`src/rtl/imem_loader.sv`:
```
// imem_loader
// Boot-time program loader. Receives a framed byte stream
// (LEN_LO, LEN_HI, 4*N payload bytes LSB-first, CSUM) over a valid/ready
// handshake, assembles 32-bit little-endian words and writes them to
// instruction memory at consecutive word addresses starting at BASE_ADDR.
// The core is held in reset until a complete, checksum-verified program
// has been written.
//
// Ports:
//   clk        - rising-edge clock
//   reset      - asynchronous, active-low reset
//   start      - begin a load (IDLE) or restart one (DONE / ERROR)
//   in_valid   - byte source has a byte on in_byte
//   in_byte    - stream byte
//   in_ready   - loader accepts a byte this cycle (decoded from state)
//   wr_en      - one-cycle instruction memory write strobe
//   wr_addr    - word-aligned byte address of the write
//   wr_data    - instruction word
//   core_hold  - 1 keeps the core in reset; low only once a load is verified
//   done       - load completed and verified
//   err        - load rejected (bad length or bad checksum)
module imem_loader #(
    parameter logic [31:0] BASE_ADDR = 32'h0000_0000,
    parameter int unsigned MAX_WORDS = 256
) (
    input  logic        clk,
    input  logic        reset,
    input  logic        start,
    input  logic        in_valid,
    input  logic [7:0]  in_byte,
    output logic        in_ready,
    output logic        wr_en,
    output logic [31:0] wr_addr,
    output logic [31:0] wr_data,
    output logic        core_hold,
    output logic        done,
    output logic        err
);

    typedef enum logic [2:0] {
        S_IDLE,
        S_LEN_LO,
        S_LEN_HI,
        S_DATA,
        S_CSUM,
        S_DONE,
        S_ERROR
    } state_t;

    localparam logic [16:0] MAX_W = 17'(MAX_WORDS);

    state_t      state_q, state_d;
    logic [7:0]  sum_q,   sum_d;
    logic [1:0]  lane_q,  lane_d;
    logic [15:0] k_q,     k_d;
    logic [15:0] len_q,   len_d;
    logic [23:0] word_q,  word_d;    // lanes 0..2; lane 3 comes straight from in_byte
    logic        wr_en_q, wr_en_d;
    logic [31:0] wr_addr_q, wr_addr_d;
    logic [31:0] wr_data_q, wr_data_d;

    logic        accept;
    logic [7:0]  sum_next;
    logic [15:0] len_in;
    logic        len_ok;

    assign in_ready = (state_q == S_LEN_LO) || (state_q == S_LEN_HI) ||
                      (state_q == S_DATA)   || (state_q == S_CSUM);
    assign accept   = in_valid && in_ready;
    assign sum_next = sum_q + in_byte;
    assign len_in   = {in_byte, len_q[7:0]};
    assign len_ok   = (len_in != 16'd0) && ({1'b0, len_in} <= MAX_W);

    always_comb begin
        state_d   = state_q;
        sum_d     = sum_q;
        lane_d    = lane_q;
        k_d       = k_q;
        len_d     = len_q;
        word_d    = word_q;
        wr_en_d   = 1'b0;
        wr_addr_d = wr_addr_q;
        wr_data_d = wr_data_q;

        case (state_q)
            S_IDLE, S_DONE, S_ERROR: begin
                if (start) begin
                    state_d = S_LEN_LO;
                    sum_d   = 8'd0;
                    lane_d  = 2'd0;
                    k_d     = 16'd0;
                    len_d   = 16'd0;
                end
            end
            S_LEN_LO: begin
                if (accept) begin
                    len_d[7:0] = in_byte;
                    sum_d      = sum_next;
                    state_d    = S_LEN_HI;
                end
            end
            S_LEN_HI: begin
                if (accept) begin
                    len_d   = len_in;
                    sum_d   = sum_next;
                    state_d = len_ok ? S_DATA : S_ERROR;
                end
            end
            S_DATA: begin
                if (accept) begin
                    sum_d  = sum_next;
                    lane_d = lane_q + 2'd1;
                    case (lane_q)
                        2'd0: word_d[7:0]   = in_byte;
                        2'd1: word_d[15:8]  = in_byte;
                        2'd2: word_d[23:16] = in_byte;
                        default: begin
                            // Word complete: register the write, advance index.
                            wr_en_d   = 1'b1;
                            wr_data_d = {in_byte, word_q};
                            wr_addr_d = BASE_ADDR + {14'd0, k_q, 2'b00};
                            k_d       = k_q + 16'd1;
                            if ((k_q + 16'd1) == len_q) begin
                                state_d = S_CSUM;
                            end
                        end
                    endcase
                end
            end
            S_CSUM: begin
                if (accept) begin
                    sum_d   = sum_next;
                    state_d = (sum_next == 8'd0) ? S_DONE : S_ERROR;
                end
            end
            default: state_d = S_IDLE;
        endcase
    end

    always_ff @(posedge clk or negedge reset) begin
        if (!reset) begin
            state_q   <= S_IDLE;
            sum_q     <= 8'd0;
            lane_q    <= 2'd0;
            k_q       <= 16'd0;
            len_q     <= 16'd0;
            word_q    <= 24'd0;
            wr_en_q   <= 1'b0;
            wr_addr_q <= BASE_ADDR;
            wr_data_q <= 32'd0;
        end else begin
            state_q   <= state_d;
            sum_q     <= sum_d;
            lane_q    <= lane_d;
            k_q       <= k_d;
            len_q     <= len_d;
            word_q    <= word_d;
            wr_en_q   <= wr_en_d;
            wr_addr_q <= wr_addr_d;
            wr_data_q <= wr_data_d;
        end
    end

    assign wr_en     = wr_en_q;
    assign wr_addr   = wr_addr_q;
    assign wr_data   = wr_data_q;
    // Status is a pure decode of state, so done and core_hold switch together.
    assign done      = (state_q == S_DONE);
    assign err       = (state_q == S_ERROR);
    assign core_hold = (state_q != S_DONE);

endmodule

```
`config.mk`:
```
export PLATFORM = ihp-sg13g2
export DESIGN_NAME = imem_loader
export DESIGN_NICKNAME = d
export VERILOG_FILES = /design/src/rtl/imem_loader.sv
export SDC_FILE = /design/constraint.sdc
export NUM_CORES = 1
export LEC_CHECK = 0
export ABC_AREA = 1
export CORE_AREA = 18 18 165 139
export CTS_BUF_LIST = sg13g2_buf_4
export DETAILED_ROUTE_END_ITERATION = 7
export DIE_AREA = 0 0 183 157
export DONT_BUFFER_PORTS = 1
export PLACE_DENSITY_LB_ADDON = 0.1
export SKIP_LAST_GASP = 1
export SLEW_MARGIN = 20
export SYNTH_ARGS = -nofsm -noshare
export SYNTH_HDL_FRONTEND = slang
export SYNTH_SLANG_ARGS = --single-unit
```
`constraint.sdc`:
```
create_clock -name clk -period 2.9 [get_ports clk]
set_clock_uncertainty 0.05 [all_clocks]
set_input_delay 0.725 -clock clk [delete_from_list [all_inputs] [get_ports clk]]
set_output_delay 0.725 -clock clk [all_outputs]
set_load 0.05 [all_outputs]
```
`ihp-sg13g2_excerpts/config.mk`:
```
# Excerpt of ihp-sg13g2/config.mk
# A value set with ?= is a default, which the design's own settings replace.
export DONT_USE_CELLS += \
sg13g2_lgcp_1 \
sg13g2_sighold \
sg13g2_slgcp_1 \
sg13g2_dfrbp_2
export IO_PLACER_V ?= Metal2
export IO_PLACER_H ?= Metal3
export CORE_MARGIN ?= 17.5
export PLACE_DENSITY ?= 0.65
export MIN_ROUTING_LAYER    ?= Metal2
export MAX_ROUTING_LAYER    ?= Metal5
```
`ihp-sg13g2_excerpts/tech.lef`:
```
# Excerpt of ihp-sg13g2/lef/sg13g2_tech.lef
LAYER Metal1
  TYPE ROUTING ;
  DIRECTION HORIZONTAL ;
  PITCH 0.42 ;
  WIDTH 0.16 ;
END Metal1
LAYER Metal2
  TYPE ROUTING ;
  DIRECTION VERTICAL ;
  PITCH 0.48 ;
  WIDTH 0.20 ;
END Metal2
LAYER Metal3
  TYPE ROUTING ;
  DIRECTION HORIZONTAL ;
  PITCH 0.42 ;
  WIDTH 0.20 ;
END Metal3
LAYER Metal4
  TYPE ROUTING ;
  DIRECTION VERTICAL ;
  PITCH 0.48 ;
  WIDTH 0.20 ;
END Metal4
LAYER Metal5
  TYPE ROUTING ;
  DIRECTION HORIZONTAL ;
  PITCH 0.42 ;
  WIDTH 0.20 ;
END Metal5
# Excerpt of ihp-sg13g2/lef/sg13g2_stdcell.lef
SITE CoreSite
  CLASS CORE ;
  SIZE 0.48 BY 3.78 ;
END CoreSite
```
`ihp-sg13g2_excerpts/setRC.tcl`:
```
# Excerpt of ihp-sg13g2/setRC.tcl
# kohm/um and pF/um, for estimates until the routed wires are extracted.
set_layer_rc -layer Metal2 -resistance 2.53519E-03 -capacitance 1.69121E-04
set_layer_rc -layer Metal3 -resistance 1.54329E-03 -capacitance 1.82832E-04
set_layer_rc -layer Metal4 -resistance 6.31424E-04 -capacitance 1.66454E-04
set_layer_rc -layer Metal5 -resistance 6.84051E-04 -capacitance 8.57431E-05
set_wire_rc -signal -resistance 2.07259E-03 -capacitance 1.73072E-04
set_wire_rc -clock -resistance 2.48603E-03 -capacitance 1.44812E-04
```
`ihp-sg13g2_excerpts/cells.lib`:
```
/* An excerpt, not the whole library; the values are those that the flow read. Cells: for some kinds
   of gate, the type with the most instances after synthesis of run 1. Some cells of the worst setup
   path after layout of run 1 are included. Some of that path's arcs have their delay table, in
   full. Other cells, attributes and tables are omitted. */
/* ihp-sg13g2/lib/sg13g2_stdcell_typ_1p20V_25C.lib */
library (sg13g2_stdcell_typ_1p20V_25C) {
  delay_model : table_lookup;
  capacitive_load_unit (1,pf);
  leakage_power_unit : "1pW";
  time_unit : "1ns";
  voltage_unit : "1V";
  nom_temperature : 25;
  nom_voltage : 1.2;
  operating_conditions (sg13g2_stdcell_typ_1p20V_25C) {
    process : 1;
    temperature : 25;
    voltage : 1.2;
  }
  lu_table_template (TIMING_DELAY_7x7ds1) {
    variable_1 : input_net_transition;
    variable_2 : total_output_net_capacitance;
  }
  cell (sg13g2_dfrbpq_1) {
    area : 48.9888;
    cell_leakage_power : 510.516;
    pin (Q) {
      direction : "output";
      function : "IQ";
      timing () {
        related_pin : "CLK";
        timing_sense : non_unate;
        timing_type : rising_edge;
        cell_rise (TIMING_DELAY_7x7ds1) {
          index_1 ("0.0186, 0.0966, 0.174, 0.3294, 0.6408, 1.263, 2.5074");
          index_2 ("0.001, 0.0234, 0.039, 0.0648, 0.108, 0.18, 0.3");
          values ( \
            "0.156312, 0.221556, 0.264872, 0.336742, 0.456284, 0.655461, 0.98727", \
            "0.193883, 0.259702, 0.303134, 0.374646, 0.494267, 0.693571, 1.02603", \
            "0.219552, 0.28525, 0.328671, 0.400172, 0.519756, 0.718981, 1.05283", \
            "0.258003, 0.323679, 0.367198, 0.438686, 0.558207, 0.75734, 1.0894", \
            "0.313349, 0.378983, 0.422406, 0.494019, 0.613563, 0.812697, 1.14462", \
            "0.389671, 0.455303, 0.498808, 0.570266, 0.689911, 0.889149, 1.22102", \
            "0.492522, 0.55849, 0.601935, 0.673454, 0.793027, 0.992345, 1.32417" \
          );
        }
      }
    }
    pin (CLK) {
      direction : "input";
      capacitance : 0.00276968;
      rise_capacitance : 0.00296935;
      fall_capacitance : 0.00253673;
    }
    pin (D) {
      direction : "input";
      capacitance : 0.00141962;
      rise_capacitance : 0.00140953;
      fall_capacitance : 0.00142972;
    }
    pin (RESET_B) {
      direction : "input";
      capacitance : 0.00508666;
      rise_capacitance : 0.00509659;
      fall_capacitance : 0.00507838;
    }
    ff (IQ,IQN) {
      clear : "RESET_B'";
      clocked_on : "CLK";
      next_state : "D";
    }
  }
  cell (sg13g2_inv_1) {
    area : 5.4432;
    cell_leakage_power : 63.0032;
    pin (Y) {
      direction : "output";
      function : "!(A)";
    }
    pin (A) {
      direction : "input";
      capacitance : 0.00286745;
      rise_capacitance : 0.0029192;
      fall_capacitance : 0.00281571;
    }
  }
  cell (sg13g2_nand2_1) {
    area : 7.2576;
    cell_leakage_power : 81.2456;
    pin (Y) {
      direction : "output";
      function : "!(A*B)";
    }
    pin (A) {
      direction : "input";
      capacitance : 0.00288593;
      rise_capacitance : 0.00292764;
      fall_capacitance : 0.00284422;
    }
    pin (B) {
      direction : "input";
      capacitance : 0.00297812;
      rise_capacitance : 0.00309603;
      fall_capacitance : 0.0028602;
    }
  }
  cell (sg13g2_nand2_2) {
    area : 10.8864;
    pin (Y) {
      direction : "output";
      function : "!(A*B)";
      timing () {
        related_pin : "A";
        timing_sense : negative_unate;
        timing_type : combinational;
        cell_rise (TIMING_DELAY_7x7ds1) {
          index_1 ("0.0186, 0.0966, 0.174, 0.3294, 0.6408, 1.263, 2.5074");
          index_2 ("0.001, 0.0468, 0.078, 0.1296, 0.216, 0.36, 0.6");
          values ( \
            "0.0204448, 0.0866931, 0.130066, 0.201709, 0.321519, 0.521535, 0.854174", \
            "0.0389719, 0.129352, 0.17423, 0.246253, 0.366263, 0.566894, 0.898911", \
            "0.0479238, 0.162963, 0.213153, 0.287989, 0.408361, 0.608127, 0.94122", \
            "0.0586559, 0.215349, 0.278572, 0.365618, 0.493871, 0.696396, 1.0294", \
            "0.0700427, 0.290943, 0.376267, 0.490198, 0.644725, 0.866484, 1.20814", \
            "0.0791267, 0.387389, 0.510154, 0.665455, 0.870482, 1.14542, 1.53377", \
            "0.0791996, 0.503868, 0.678895, 0.90381, 1.19155, 1.56492, 2.05927" \
          );
        }
      }
    }
    pin (A) {
      direction : "input";
      capacitance : 0.00559162;
      rise_capacitance : 0.00568422;
      fall_capacitance : 0.00549903;
    }
    pin (B) {
      direction : "input";
      capacitance : 0.00571313;
      rise_capacitance : 0.00595231;
      fall_capacitance : 0.00547395;
    }
  }
  cell (sg13g2_o21ai_1) {
    area : 9.072;
    cell_leakage_power : 126.64;
    pin (Y) {
      direction : "output";
      function : "!((A1+A2)*B1)";
    }
    pin (A1) {
      direction : "input";
      capacitance : 0.00337155;
      rise_capacitance : 0.00346418;
      fall_capacitance : 0.00327892;
    }
    pin (A2) {
      direction : "input";
      capacitance : 0.0033406;
      rise_capacitance : 0.00352754;
      fall_capacitance : 0.00315366;
    }
    pin (B1) {
      direction : "input";
      capacitance : 0.00320963;
      rise_capacitance : 0.00329962;
      fall_capacitance : 0.00311964;
    }
  }
}
```
## Word level (Yosys, flattened, before mapping)

Cells that the tools add are included.

| operators by class | value |
|---|---|
| add/subtract/negate cells | 3 |
| order comparisons | 1 |
| equality and inequality tests | 18 |
| muxes and demuxes | 27 |
| bitwise operators | 2 |
| reduce and logical (&&, ||, !) cells | 26 |

Operators with widths:

| cell | count |
|---|---|
| $mux 16 | 4 |
| $pmux 16 s2 | 1 |
| $pmux 8 s2 | 2 |
| $mux 3 | 8 |
| $mux 8 | 3 |
| $pmux 8 s3 | 1 |
| $reduce_and 3->1 | 7 |
| $add 16x1->16 const B | 1 |
| $eq 16x16->1 | 1 |
| $le 16x9->1 const B | 1 |
| $reduce_bool 16->1 | 1 |
| $pmux 3 s5 | 1 |
| $ne 2x2->1 const B | 6 |
| $eq 3x3->1 const B | 3 |
| $add 8x8->8 | 1 |
| $logic_not 8->1 | 1 |
| $reduce_and 4->1 | 2 |
| $reduce_bool 2->1 | 4 |
| $reduce_and 7->1 | 1 |
| $eq 3x2->1 const B | 2 |
| $mux 2 | 3 |
| $reduce_or 3->1 | 2 |
| $ne 2x1->1 const B | 2 |
| $pmux 2 s2 | 1 |
| 12 further kinds | 18 |

| word-level totals | value |
|---|---|
| bits in registers | 118 |
| bits of input ports | 12 |
| output and inout bits | 69 |
| word-level logic and storage cells | 89 |

## Depth between registers and ports, before layout

Gate-level depths: netlist of run 1.

| depth | value |
|---|---|
| depth after elaboration | 7 |
| mapped depth | 22 |
| mapped depth without buffers | 21 |

## Worst setup path before layout of run 1

No wires, ideal clock.

| timing | value |
|---|---|
| kind | input to register |
| start | in in_byte[0] |
| end | reg state_q[0] |
| library setup time | 0.118 ns |
| data arrival time | 1.835 ns |
| data required time | 2.732 ns |
| path slack | 0.897 ns |
| stages on the path | 18 |
| buffers on the path | 0 |
| path through | nand2_1 o21ai_1 nand2_1 o21ai_1 nand2_1 o21ai_1 nand2_1 nand2_1 nand2_1 nand2_1 nand2_1 nand2_1 nand2b_1 nand2_1 nand3_1 nand2b_1 nand3_1 nand2_1 |

| on the way | value |
|---|---|
| longest elaborated chain between the ends | 5 |
| elaborated cells on any way between the ends | 10 |
| classes of those cells | add/sub: 1; order compare: 1; mux: 5; reduce/logical: 3 |

RTL lines:

| element | RTL line | source |
|---|---|---|
| start: declaration | 30 | `input logic [7:0] in_byte,` |
| $add 8x8->8, or another cell as far along | 70 | `assign sum_next = sum_q + in_byte;` |
| $logic_not 8->1 / $logic_and 1x1->1 (equally long branches) | 133, 72 |  |
| $mux 2 / $mux 3 (equally long branches) | 133, 106 |  |
| $mux 3 (on tied branches) | 131, 103 |  |
| $pmux 3 s5 * | 85 | `case (state_q)` |
| end signal: assignment | 152 | `state_q <= state_d;` |
| end: declaration | 52 | `state_t state_q, state_d;` |

Mark *: on every way between the ends. The rest lies on a longest branch, timed or not. The select of a mux whose other input is x is not followed.
A chain may end at the register's enable or synchronous reset.

## Final worst setup path of run 1

| timing | value |
|---|---|
| start | reg k_q[1] |
| end | reg state_q[1] |

| on the way | value |
|---|---|
| longest elaborated chain between the ends | 4 |

RTL lines:

| element | RTL line | source |
|---|---|---|
| start: declaration | 55 | `logic [15:0] k_q, k_d;` |
| start signal: assignment | 155 | `k_q <= k_d;` |
| $add 16x1->16 | 123 | `if ((k_q + 16'd1) == len_q) begin` |
| $eq 16x16->1 | 123 |  |
| $ne 2x1->1 (no source line) | n/a |  |
| $reduce_and 7->1 (no source line) | n/a |  |

Every way passes these cells.

## Use of the excerpt's cells after synthesis of run 1

Cells by type:

| library cell | count | total area (sq um) |
|---|---|---|
| dfrbpq_1 | 118 | 5,780.7 |
| nand2_1 | 117 | 849.1 |
| o21ai_1 | 70 | 635.0 |
| inv_1 | 65 | 353.8 |
| nand2_2 | 10 | 108.9 |
| other types (21) | 232 | 2,462.1 |
| all cells | 612 | 10,189.6 |

## Worst setup path after layout of run 1, arc by arc

Loads are pin plus wire capacitance. Wire resistance can move a delay away from a plain table lookup.

| launch | value |
|---|---|
| kind | register to register |
| clock arrival at the launching flip-flop | 0.3740 ns |

Arc by arc:

| library cell | timing arc | edges | wire delay to the input (ns) | input transition (ns) | fanout | output load (pF) | arc delay (ns) |
|---|---|---|---|---|---|---|---|
| dfrbpq_1 | CLK -> Q | rise -> rise | 0.0000 | 0.0405 | 6 | 0.0267 | 0.2414 |
| nand3_1 | B -> Y | rise -> fall | 0.0002 | 0.1141 | 5 | 0.0240 | 0.2333 |
| nor3_2 | C -> Y | fall -> rise | 0.0003 | 0.2155 | 3 | 0.0130 | 0.1520 |
| nand4_1 | A -> Y | rise -> fall | 0.0001 | 0.1375 | 4 | 0.0229 | 0.2828 |
| nor3_2 | C -> Y | fall -> rise | 0.0004 | 0.2809 | 5 | 0.0222 | 0.2162 |
| nand3_1 | A -> Y | rise -> fall | 0.0004 | 0.1994 | 4 | 0.0175 | 0.2160 |
| nor3_2 | C -> Y | fall -> rise | 0.0002 | 0.1877 | 2 | 0.0145 | 0.1543 |
| nand3_1 | A -> Y | rise -> fall | 0.0002 | 0.1419 | 2 | 0.0105 | 0.1463 |
| nand2_2 | B -> Y | fall -> rise | 0.0001 | 0.1224 | 2 | 0.0113 | 0.0737 |
| nand2_2 | A -> Y | rise -> fall | 0.0000 | 0.0533 | 1 | 0.0070 | 0.0515 |
| nand2_2 | A -> Y | fall -> rise | 0.0001 | 0.0384 | 1 | 0.0042 | 0.0302 |
| nand3_1 | B -> Y | rise -> fall | 0.0000 | 0.0363 | 1 | 0.0116 | 0.1237 |
| nand2_2 | A -> Y | fall -> rise | 0.0002 | 0.1171 | 4 | 0.0182 | 0.0776 |
| nand2_2 | A -> Y | rise -> fall | 0.0001 | 0.0647 | 3 | 0.0120 | 0.0672 |
| nand2_1 | A -> Y | fall -> rise | 0.0001 | 0.0700 | 1 | 0.0040 | 0.0470 |
| nand2_1 | A -> Y | rise -> fall | 0.0000 | 0.0466 | 1 | 0.0022 | 0.0439 |

| at the end point | value |
|---|---|
| data arrival time | 2.5338 ns |
| data required time | 3.1020 ns |
| path slack | 0.5682 ns |

==> flow_summary.json, run 1 <==
{
  "cpMostUsedCell": "nand2_2",
  "finalSetupViolCount": 0,
  "tns_ns": 0,
  "vdd_drop_max_mv": 8.04,
  "status": "finished with violations",
  "worstSetupPathType": "register to register",
  "cts_tree": "done",
  "ctsLongestPathBuffers": 3,
  "die_x_um": 183,
  "areaGrowthSynthToFinish_pct": 6.37,
  "grt_use_total_pct": 8.51,
  "numPortBuffers": 0,
  "cts_sinks": 118,
  "grt_max_degree": 119,
  "hold_violations": 0,
  "diodes": 0,
  "rows": 31,
  "drtIter0Drc": 244,
  "ant_nets": 0,
  "grt_antenna_before_repair": 0,
  "tap_cells": 0,
  "power.total_w": 0.00555,
  "worst_pin_slew_ns": 0.525,
  "vias": 4054,
  "worstPathMaxFanout": 6,
  "worst-endpoint-required_ns": 3.10,
  "metal4_length_um": 375,
  "drive_gt1_share_pct": 9.85,
  "slowest_delay_ns": 0.28,
  "ios": 81,
  "slew_headroom_pct": 79.1,
  "die_y_um": 157,
  "gr-total-overflow": 0,
  "dpl.cell_count": 611,
  "syn_inst": 612,
  "rsz0062_at_grt": "no",
  "drv_fanout": 1,
  "ys_warn_count": 1,
  "via_per_inst": 6.05,
  "path_clk_slew_ns": 0.04,
  "crit_chain": "nand3_1 > nor3_2 > nand4_1 > nor3_2 > nand3_1 > nor3_2 > nand3_1 > nand2_2 > nand2_2 > nand2_2 > nand3_1 > nand2_2 > nand2_2 > nand2_1 > nand2_1",
  "p_leak_nw": 446,
  "nets": 674,
  "end_kind": "register",
  "grt_pass1_vias": 4255,
  "root_buffer": "buf_4",
  "drv_slew": 0,
  "period_share_pct": 80.4,
  "core_um2": 17200,
  "drc_errors": 0,
  "violations": "max-fanout violations",
  "yosysSeqAreaShare_pct": 56.7,
  "cp.arrival_ns": 2.53,
  "cap_viol_max_count": 0,
  "wl_metal3_um": 8480,
  "powerDensity_nw_per_um2": 512,
  "grt_pass1_wl_um": 27900,
  "whs_ns": 0.240,
  "synth.distinct_cells": 26,
  "final_cell_count_no_fill": 670,
  "initial_utilization_pct": 59.4,
  "clk_latency_ns": 0.37,
  "avgSynthCellArea_um2": 16.6,
  "drt_first_pass_iters": 4,
  "wl_um": 17300,
  "wl_per_cell_um": 25.9,
  "dieArea_um2": 28700,
  "hpwlAfterDp_um": 12400,
  "cts_resized": 0,
  "cp-start-kind": "register",
  "htree_levels": 5,
  "cts_setup_buffers": 0,
  "fin_crit_ns": 2.33,
  "hold_buffers": 0,
  "fmax_ghz": 0.429,
  "gp_congestion": 0.513,
  "cts_buffers": 49,
  "syn_area_um2": 10200,
  "ys_ff_latch": 118,
  "slowest_stage": "nand4_1",
  "min_path_type": "register to register",
  "routedLengthmetal2_um": 8460
}
-- critical path: cells and delay by family, from the launching register on --
| family | cells | cell delay, ns |
|---|---|---|
| flip-flops | 1 | 0.24 |
| AND/OR/NAND/NOR | 15 | 1.91 |
-- state kept, by name, indices dropped and copies added (netlist names) --
| register | flops |
|---|---|
| word_q | 24 |
| wr_data | 32 |
| wr_en | 1 |
| sum_q | 8 |
| lane_q | 2 |
| len_q | 16 |
| state_q | 3 |
| wr_addr | 16 |
| k_q | 16 |
-- cell usage after synthesis --
library cell / instances / area (um^2)
mux2_1: 25 / 454
nor3_1: 7 / 63.5
nor3_2: 3 / 49.0
nor2_1: 41 / 298
nand2_1: 117 / 849
dfrbpq_1: 118 / 5780
nor2b_1: 2 / 18.1
buf_8: 3 / 70.8
o21ai_1: 70 / 635
buf_4: 3 / 43.5
nand4_1: 5 / 54.4
nor2b_2: 1 / 12.7
inv_2: 3 / 21.8
nand3_1: 40 / 363
a21oi_1: 26 / 236
a21o_1: 2 / 25.4
nand2_2: 10 / 109
tielo: 1 / 7.26
inv_1: 65 / 354
a22oi_1: 1 / 10.8
buf_16: 1 / 45.4
buf_1: 38 / 276
nor4_1: 3 / 32.7
xor2_1: 11 / 160
nand2b_1: 2 / 18.1
xnor2_1: 14 / 203
-- worst paths after layout --
kind,slack [ns],cells after the start,startpoint,to
min in group asynchronous,0.41,0,reset,len_q[14]$_DFFE_PN0P_
max in group asynchronous,2.25,0,reset,state_q[1]$_DFFE_PN0P_
hold reg to reg,0.24,2,word_q[5]$_DFFE_PN0P_,word_q[5]$_DFFE_PN0P_
setup reg to reg,0.57,15,k_q[1]$_DFFE_PN0P_,state_q[1]$_DFFE_PN0P_
setup / recovery,0.57,15,k_q[1]$_DFFE_PN0P_,state_q[1]$_DFFE_PN0P_
hold / removal,0.24,2,word_q[5]$_DFFE_PN0P_,word_q[5]$_DFFE_PN0P_
-- stage by stage --
step           setup WS, ns  util (%)  cell area [um^2]
6_report              0.568      63.2             10800
5_1_grt               0.325      63.2             10800
4_1_cts               0.570      63.2             10800
3_5_place_dp          0.588      58.7             10100
3_3_place_gp          0.729      58.7             10100
2_1_floorplan         0.897         -             10300
-- routing by layer --
metal | GRT usage, % | up-vias | part of all wire (%)
Metal1 | - | 2153 | -
Metal2 | 19.4 | 1827 | 49
Metal3 | 14.9 | 70 | 49
Metal4 | 0.257 | 4 | 2.2
Metal5 | 0 | - | 0.081
-- report_power, final --
part	switching (W)	internal [W]	total (W)
sequential	0.000571	0.00296	0.00353
combinational	0.000597	0.000356	0.000953
clock	0.000439	0.000624	0.00106
total	0.00161	0.00394	0.00555
-- cell families after synthesis --
| kind of cell | Yosys count | synth area share (%) |
|---|---|---|
| multiplexers | 25 | 4.45 |
| other | 1 | 0.0712 |
| buffers and inverters | 113 | 7.96 |
| flip-flops | 118 | 56.7 |
| AND/OR/NAND/NOR | 231 | 18.3 |
| XOR/XNOR | 25 | 3.56 |
| AO/OA/AOI/OAI | 99 | 8.90 |
-- layout make-up --
type | count | area [um^2]
Timing Repair Buffer | 29 | 210
Clock buffer | 49 | 711
Clock inverter | 10 | 54.4
Fill cell | 864 | 6320
Inverter | 68 | 376
Sequential cell | 118 | 5780
Multi-Input combinational cell | 380 | 3590
Tie cell | 16 | 116
-- cell usage in the layout, fill, tap and decap left out --
master and n:
dfrbpq_1 118, nand2_1 117, inv_1 75, o21ai_1 70
buf_4 49, nor2_1 41, nand3_1 40, buf_1 29
a21oi_1 26, mux2_1 25, tielo 16, xnor2_1 14
xor2_1 11, nand2_2 10, nor3_1 7, nand4_1 5
inv_2 3, nor3_2 3, nor4_1 3, a21o_1 2
nor2b_1 2, nand2b_1 2, a22oi_1 1, nor2b_2 1
(Power assumes the default switching activity.)
==> run 2, diff against run 1 <==
- ABC_AREA: 1 -> 0
- CORE_AREA: 18 18 165 139 -> 18 18 173 145
- DIE_AREA: 0 0 183 157 -> 0 0 191 163
- clock period: 2.9 -> 2.2 ns (I/O delays scaled with it)
==> run 2 against run 1 <==
Largest power group unchanged; core utilization shrank 2.2 points; global-route usage grew 0.12 points; register-to-register slack lost 0.16 ns; cell count grew 0.30%; highest routed layer unchanged; die area grew 8.4%; the flow still finishes with violations (max-fanout violations); largest cell class unchanged; count of clock-buffer cells in the layout is the same; via count grew 8.6%; wire length grew 12%; sequential cell count is the same.
==> flow_summary.json, run 2 <==
{
  "wl_um": 19500,
  "rsz0062_at_grt": "no",
  "areaGrowthSynthToFinish_pct": 4.10,
  "finalSetupViolCount": 0,
  "hpwlAfterDp_um": 13400,
  "initial_utilization_pct": 58.6,
  "place_area_um2": 11000,
  "synth-simple-area-share_pct": 15.4,
  "synth_area_leaders": "dfrbpq_1 51%, mux2_1 12%, o21ai_1 5.7%",
  "hold_buffers": 0,
  "power.total_w": 0.00761,
  "worst-endpoint-required_ns": 1.60,
  "core_um2": 19300,
  "slowest_stage": "dfrbpq_1",
  "status": "finished with violations",
  "cp_top_family": "buffers and inverters",
  "synth_comb_area_leader": "simple AND/OR/NAND/NOR gates",
  "tap_cells": 0,
  "grt_pass1_wl_um": 31100,
  "htree_levels": 5,
  "ant_nets": 0,
  "cts_buffers": 49,
  "drc_errors": 0,
  "nets": 676,
  "synthMuxAreaShare_pct": 11.9,
  "slew_headroom_pct": 86.5,
  "synth.distinct_cells": 35,
  "die_y_um": 163,
  "rows": 33,
  "synth_top_cell_by_area": "dfrbpq_1",
  "diodes": 0,
  "syn_area_um2": 11300,
  "end_kind": "output port",
  "vias": 4402,
  "tns_ns": 0,
  "rrSetupSlack_ns": 0.41,
  "r2r_end": "state_q[0]$_DFFE_PN0P_",
  "worst-path-buf-inv": 2,
  "yosysSeqAreaShare_pct": 51.2,
  "crit_chain": "inv_1 > nor2_1 > nand2_1 > buf_1",
  "root_buffer": "buf_4",
  "final_area_um2": 11800,
  "numPortBuffers": 0,
  "cap_viol_max_count": 0,
  "wl_per_cell_um": 29.0,
  "hold_violations": 0,
  "violations": "max-fanout violations",
  "synthTopCellsByCount": "118 x dfrbpq_1, 74 x mux2_1, 72 x nand2_1",
  "drive_gt1_share_pct": 9.08,
  "grt_antenna_before_repair": 0,
  "drt_first_pass_iters": 4,
  "slowest_delay_ns": 0.26,
  "fmax_ghz": 0.504,
  "reg2reg_from": "k_q[2]$_DFFE_PN0P_",
  "period_share_pct": 90.2,
  "gp_congestion": 0.505,
  "min_path_type": "primary input to async pin",
  "cts_tree": "done",
  "dieArea_um2": 31100,
  "syn_inst": 629,
  "routedLengthmetal2_um": 10100,
  "synth.most_common_cell": "dfrbpq_1",
  "largest_register_ffs": 32,
  "ys.flop_type": "dfrbpq_1",
  "worst_pin_slew_ns": 0.339,
  "grt_pass1_vias": 4622,
  "mostFrequentLayoutCells": "118 x dfrbpq_1, 74 x mux2_1, 72 x nand2_1",
  "clk_latency_ns": 0.38,
  "drv_slew": 0,
  "cp.arrival_ns": 1.38,
  "r2r_cells": 8,
  "drtIter0Drc": 286,
  "ctsLongestPathBuffers": 3,
  "worstSetupPathType": "register to output port",
  "ys_ff_latch": 118,
  "synthXorXnorAreaFrac_pct": 3.60,
  "drv_fanout": 1,
  "p_leak_nw": 534,
  "fin_crit_ns": 1.98,
  "die_x_um": 191,
  "ys_warn_count": 1,
  "via_per_inst": 6.55,
  "wl_metal3_um": 8980,
  "cts_resized": 0,
  "cts_sinks": 118,
  "metal4_length_um": 377,
  "powerDensity_nw_per_um2": 647,
  "avgSynthCellArea_um2": 18.0,
  "worstPathMaxFanout": 8,
  "synth_compound_area_share_pct": 10.9,
  "synth.top_cell.area_share_pct": 51.2,
  "cp-start-kind": "register",
  "vdd_drop_max_mv": 7.46,
  "gr-total-overflow": 0,
  "path_clk_slew_ns": 0.04,
  "grt_use_total_pct": 8.63,
  "layout_commonest_cell": "dfrbpq_1",
  "cts_setup_buffers": 0,
  "ios": 81,
  "grt_max_degree": 119
}
## run 2: metal layers
layer | global-route usage, % | vias up | part of all wire (%)
Metal5 | 0 | - | 0.046
Metal2 | 21.0 | 2033 | 52
Metal3 | 14.2 | 71 | 46
Metal1 | - | 2296 | -
Metal4 | 0.0728 | 2 | 1.9
## run 2: worst max-delay path by stage
stage / start / to / slack (ns) / cells after the start
final: state_q[2]$_DFFE_PN0P_ / core_hold / 0.22 / 4
after floorplan: in_byte[0] / state_q[0]$_DFFE_PN0P_ / 0.47 / 8
after global placement: in_valid / wr_data[18]$_DFFE_PN0P_ / 0.41 / 5
after detailed placement: in_valid / wr_data[20]$_DFFE_PN0P_ / 0.36 / 5
after global routing: state_q[2]$_DFFE_PN0P_ / core_hold / 0.08 / 4
after CTS: state_q[2]$_DFFE_PN0P_ / core_hold / 0.20 / 4
## run 2: worst register-to-register path: stages (launching register included)
cell	delay, ns
dfrbpq_1	0.25
and4_2	0.27
nand4_1	0.33
and3_1	0.17
o21ai_1	0.10
o21ai_1	0.11
and2_1	0.11
a21o_1	0.13
a221oi_1	0.13
## run 2: kinds of logic after synthesis
logic type,Yosys count
AND/OR/NAND/NOR,202
AO/OA/AOI/OAI,122
flip-flops,118
buffers and inverters,84
multiplexers,74
XOR/XNOR,28
other,1
## run 2: cell type report
type	instances	area (um^2)
clock inverter	10	54.4
fill	981	7530
inverter	15	83.5
timing repair buffer	38	283
sequential	118	5780
tie	16	116
clock buffer	49	711
multi-input combinational	426	4720
## run 2: stage by stage
stage	hold WS [ns]	setup WS [ns]	util, %	instances
detailed placement	0.236	0.360	57.0	613
finish	0.221	0.215	61.0	672
global route	0.191	0.0780	61.0	672
floorplan	0.220	0.471	-	644
CTS	0.220	0.204	61.0	672
global placement	0.233	0.409	57.0	613
## run 2: power breakdown
group / internal (W) / switching [W] / total (W)
Clock: 0.000824 / 0.000612 / 0.00144
Sequential: 0.00385 / 0.000765 / 0.00461
Combinational: 0.000740 / 0.000817 / 0.00156
Total: 0.00541 / 0.00219 / 0.00761
==> run 3, diff against run 2 <==
- CORE_AREA: 18 18 173 145 -> 18 18 207 173
- DIE_AREA: 0 0 191 163 -> 0 0 225 191
==> run 3 against run 2 <==
The run still ends with max-fanout violations unresolved; fmax decreased by 0.96%; register-to-register slack improved by 0.02 ns; count of clock-buffer cells in the layout unchanged; design area increased by 0.22%; non-clock buffer count increased by 4; cell count increased by 0.60%; power increased by 0.30%; sequential power about the same; first-iteration DRC count decreased by 10%.
==> flow_summary.json, run 3 (same netlist as run 2, synthesis figures left out) <==
{
  "status": "finished with violations",
  "violations": "max-fanout violations",
  "via_per_inst": 6.62,
  "dpl.cell_count": 617,
  "final_cell_count_no_fill": 676,
  "vdd_drop_max_mv": 4.61,
  "slowest_delay_ns": 0.24,
  "cts_tree": "done",
  "min_path_type": "primary input to async pin",
  "final_area_um2": 11800,
  "powerDensity_nw_per_um2": 648,
  "cts_resized": 0,
  "worstPathMaxFanout": 7,
  "tns_ns": 0,
  "drt_first_pass_iters": 4,
  "worst_pin_slew_ns": 0.330,
  "diodes": 0,
  "largest_register_ffs": 32,
  "fmax_ghz": 0.499,
  "rsz0062_at_grt": "no",
  "numPortBuffers": 0,
  "tap_cells": 0,
  "crit_chain": "inv_1 > nor2_1 > nand2_1 > buf_1",
  "cts_sinks": 118,
  "ant_nets": 0,
  "fillerInstances": 1744,
  "worst-path-buf-inv": 2,
  "grt_use_total_pct": 6.84,
  "ios": 81,
  "p_leak_nw": 1100,
  "areaGrowthSynthToFinish_pct": 4.32,
  "core_um2": 28500,
  "path_clk_slew_ns": 0.04,
  "mostFrequentLayoutCells": "118 x dfrbpq_1, 74 x mux2_1, 72 x nand2_1",
  "grt_antenna_before_repair": 0,
  "vias": 4472,
  "hpwlAfterDp_um": 14700,
  "die_x_um": 225,
  "layout_commonest_cell": "dfrbpq_1",
  "nets": 680,
  "period_share_pct": 91.1,
  "hold_buffers": 0,
  "cp-start-kind": "register",
  "hold_violations": 0,
  "htree_levels": 5,
  "grt_pass1_wl_um": 33400,
  "grt_util_metal2_pct": 16.0,
  "fin_crit_ns": 2.00,
  "grt.busiest_layer": "Metal2",
  "drive_gt1_share_pct": 8.73,
  "root_buffer": "buf_4",
  "gr-total-overflow": 0,
  "gp_congestion": 0.500,
  "clk_latency_ns": 0.39,
  "grt_pass1_vias": 4629,
  "cp.arrival_ns": 1.40,
  "dieArea_um2": 43000,
  "cts_buffers": 49,
  "finalSetupViolCount": 0,
  "cts_setup_buffers": 0,
  "drv_fanout": 1,
  "rows": 40,
  "grt_max_degree": 119,
  "drc_errors": 0,
  "metal4_usage_pct": 0,
  "ctsLongestPathBuffers": 3,
  "slew_headroom_pct": 86.8,
  "cap_viol_max_count": 0,
  "grtUsagemetal3_pct": 11.8,
  "worstSetupPathType": "register to output port",
  "wl_um": 21500,
  "slowest_stage": "dfrbpq_1",
  "worst-endpoint-required_ns": 1.60,
  "cp_top_family": "simple AND/OR/NAND/NOR gates",
  "die_y_um": 191,
  "drv_slew": 0,
  "end_kind": "output port",
  "initial_utilization_pct": 39.6,
  "place_area_um2": 11000,
  "drtIter0Drc": 257,
  "wl_per_cell_um": 31.8
}
-- run 3: worst paths after layout --
path	startpoint	end	slack (ns)	cells past startpoint
worst min register to register	len_q[14]$_DFFE_PN0P_	len_q[14]$_DFFE_PN0P_	0.25	2
worst min-delay path	reset	sum_q[1]$_DFFE_PN0P_	0.21	0
worst max-delay path	state_q[2]$_DFFE_PN0P_	core_hold	0.20	4
min in group clk	in_byte[4]	len_q[4]$_DFFE_PN0P_	0.22	2
worst max register to register	k_q[2]$_DFFE_PN0P_	state_q[1]$_DFFE_PN0P_	0.43	9
max in group asynchronous	reset	wr_addr[15]$_DFFE_PN0P_	1.76	0
-- run 3: cell type report --
| cell class | instances | area, um^2 | share of cell area [%] |
|---|---|---|---|
| clock buffer | 49 | 711 | 6.04 |
| sequential | 118 | 5780 | 49.1 |
| multi-input combinational | 426 | 4720 | 40.1 |
| tie | 16 | 116 | 0.986 |
| clock inverter | 10 | 54.4 | 0.462 |
| inverter | 15 | 83.5 | 0.709 |
| timing repair buffer | 42 | 308 | 2.62 |
-- run 3: where the power goes --
group          internal (W)  switching [W]  total [W]
sequential          0.00385       0.000773    0.00462
combinational      0.000740       0.000823    0.00156
clock              0.000824       0.000621    0.00145
-- run 3: routing by layer --
metal	part of all wire (%)	wire, um
Metal5	0.070	15
Metal4	0.98	210
Metal2	50	10800
Metal3	49	10500
-- run 3: metrics by stage --
stage | utilization (%) | setup WS (ns) | hold slack, ns | total power, W
2_1_floorplan | - | 0.471 | 0.220 | 0.00587
3_3_place_gp | 38.6 | 0.406 | 0.237 | 0.00621
3_5_place_dp | 38.6 | 0.361 | 0.238 | 0.00623
4_1_cts | 41.3 | 0.173 | 0.204 | 0.00768
5_1_grt | 41.3 | 0.0644 | 0.170 | 0.00804
6_report | 41.3 | 0.196 | 0.215 | 0.00763
-- run 3: worst reg2reg max path: stages, from the launching register on --
cell and delay [ns]:
dfrbpq_1 0.26, and4_2 0.28, buf_1 0.17, a21o_1 0.15
a21o_1 0.11, and3_1 0.12, o21ai_1 0.09, nor3_1 0.13
a21o_1 0.17, nand4_1 0.10
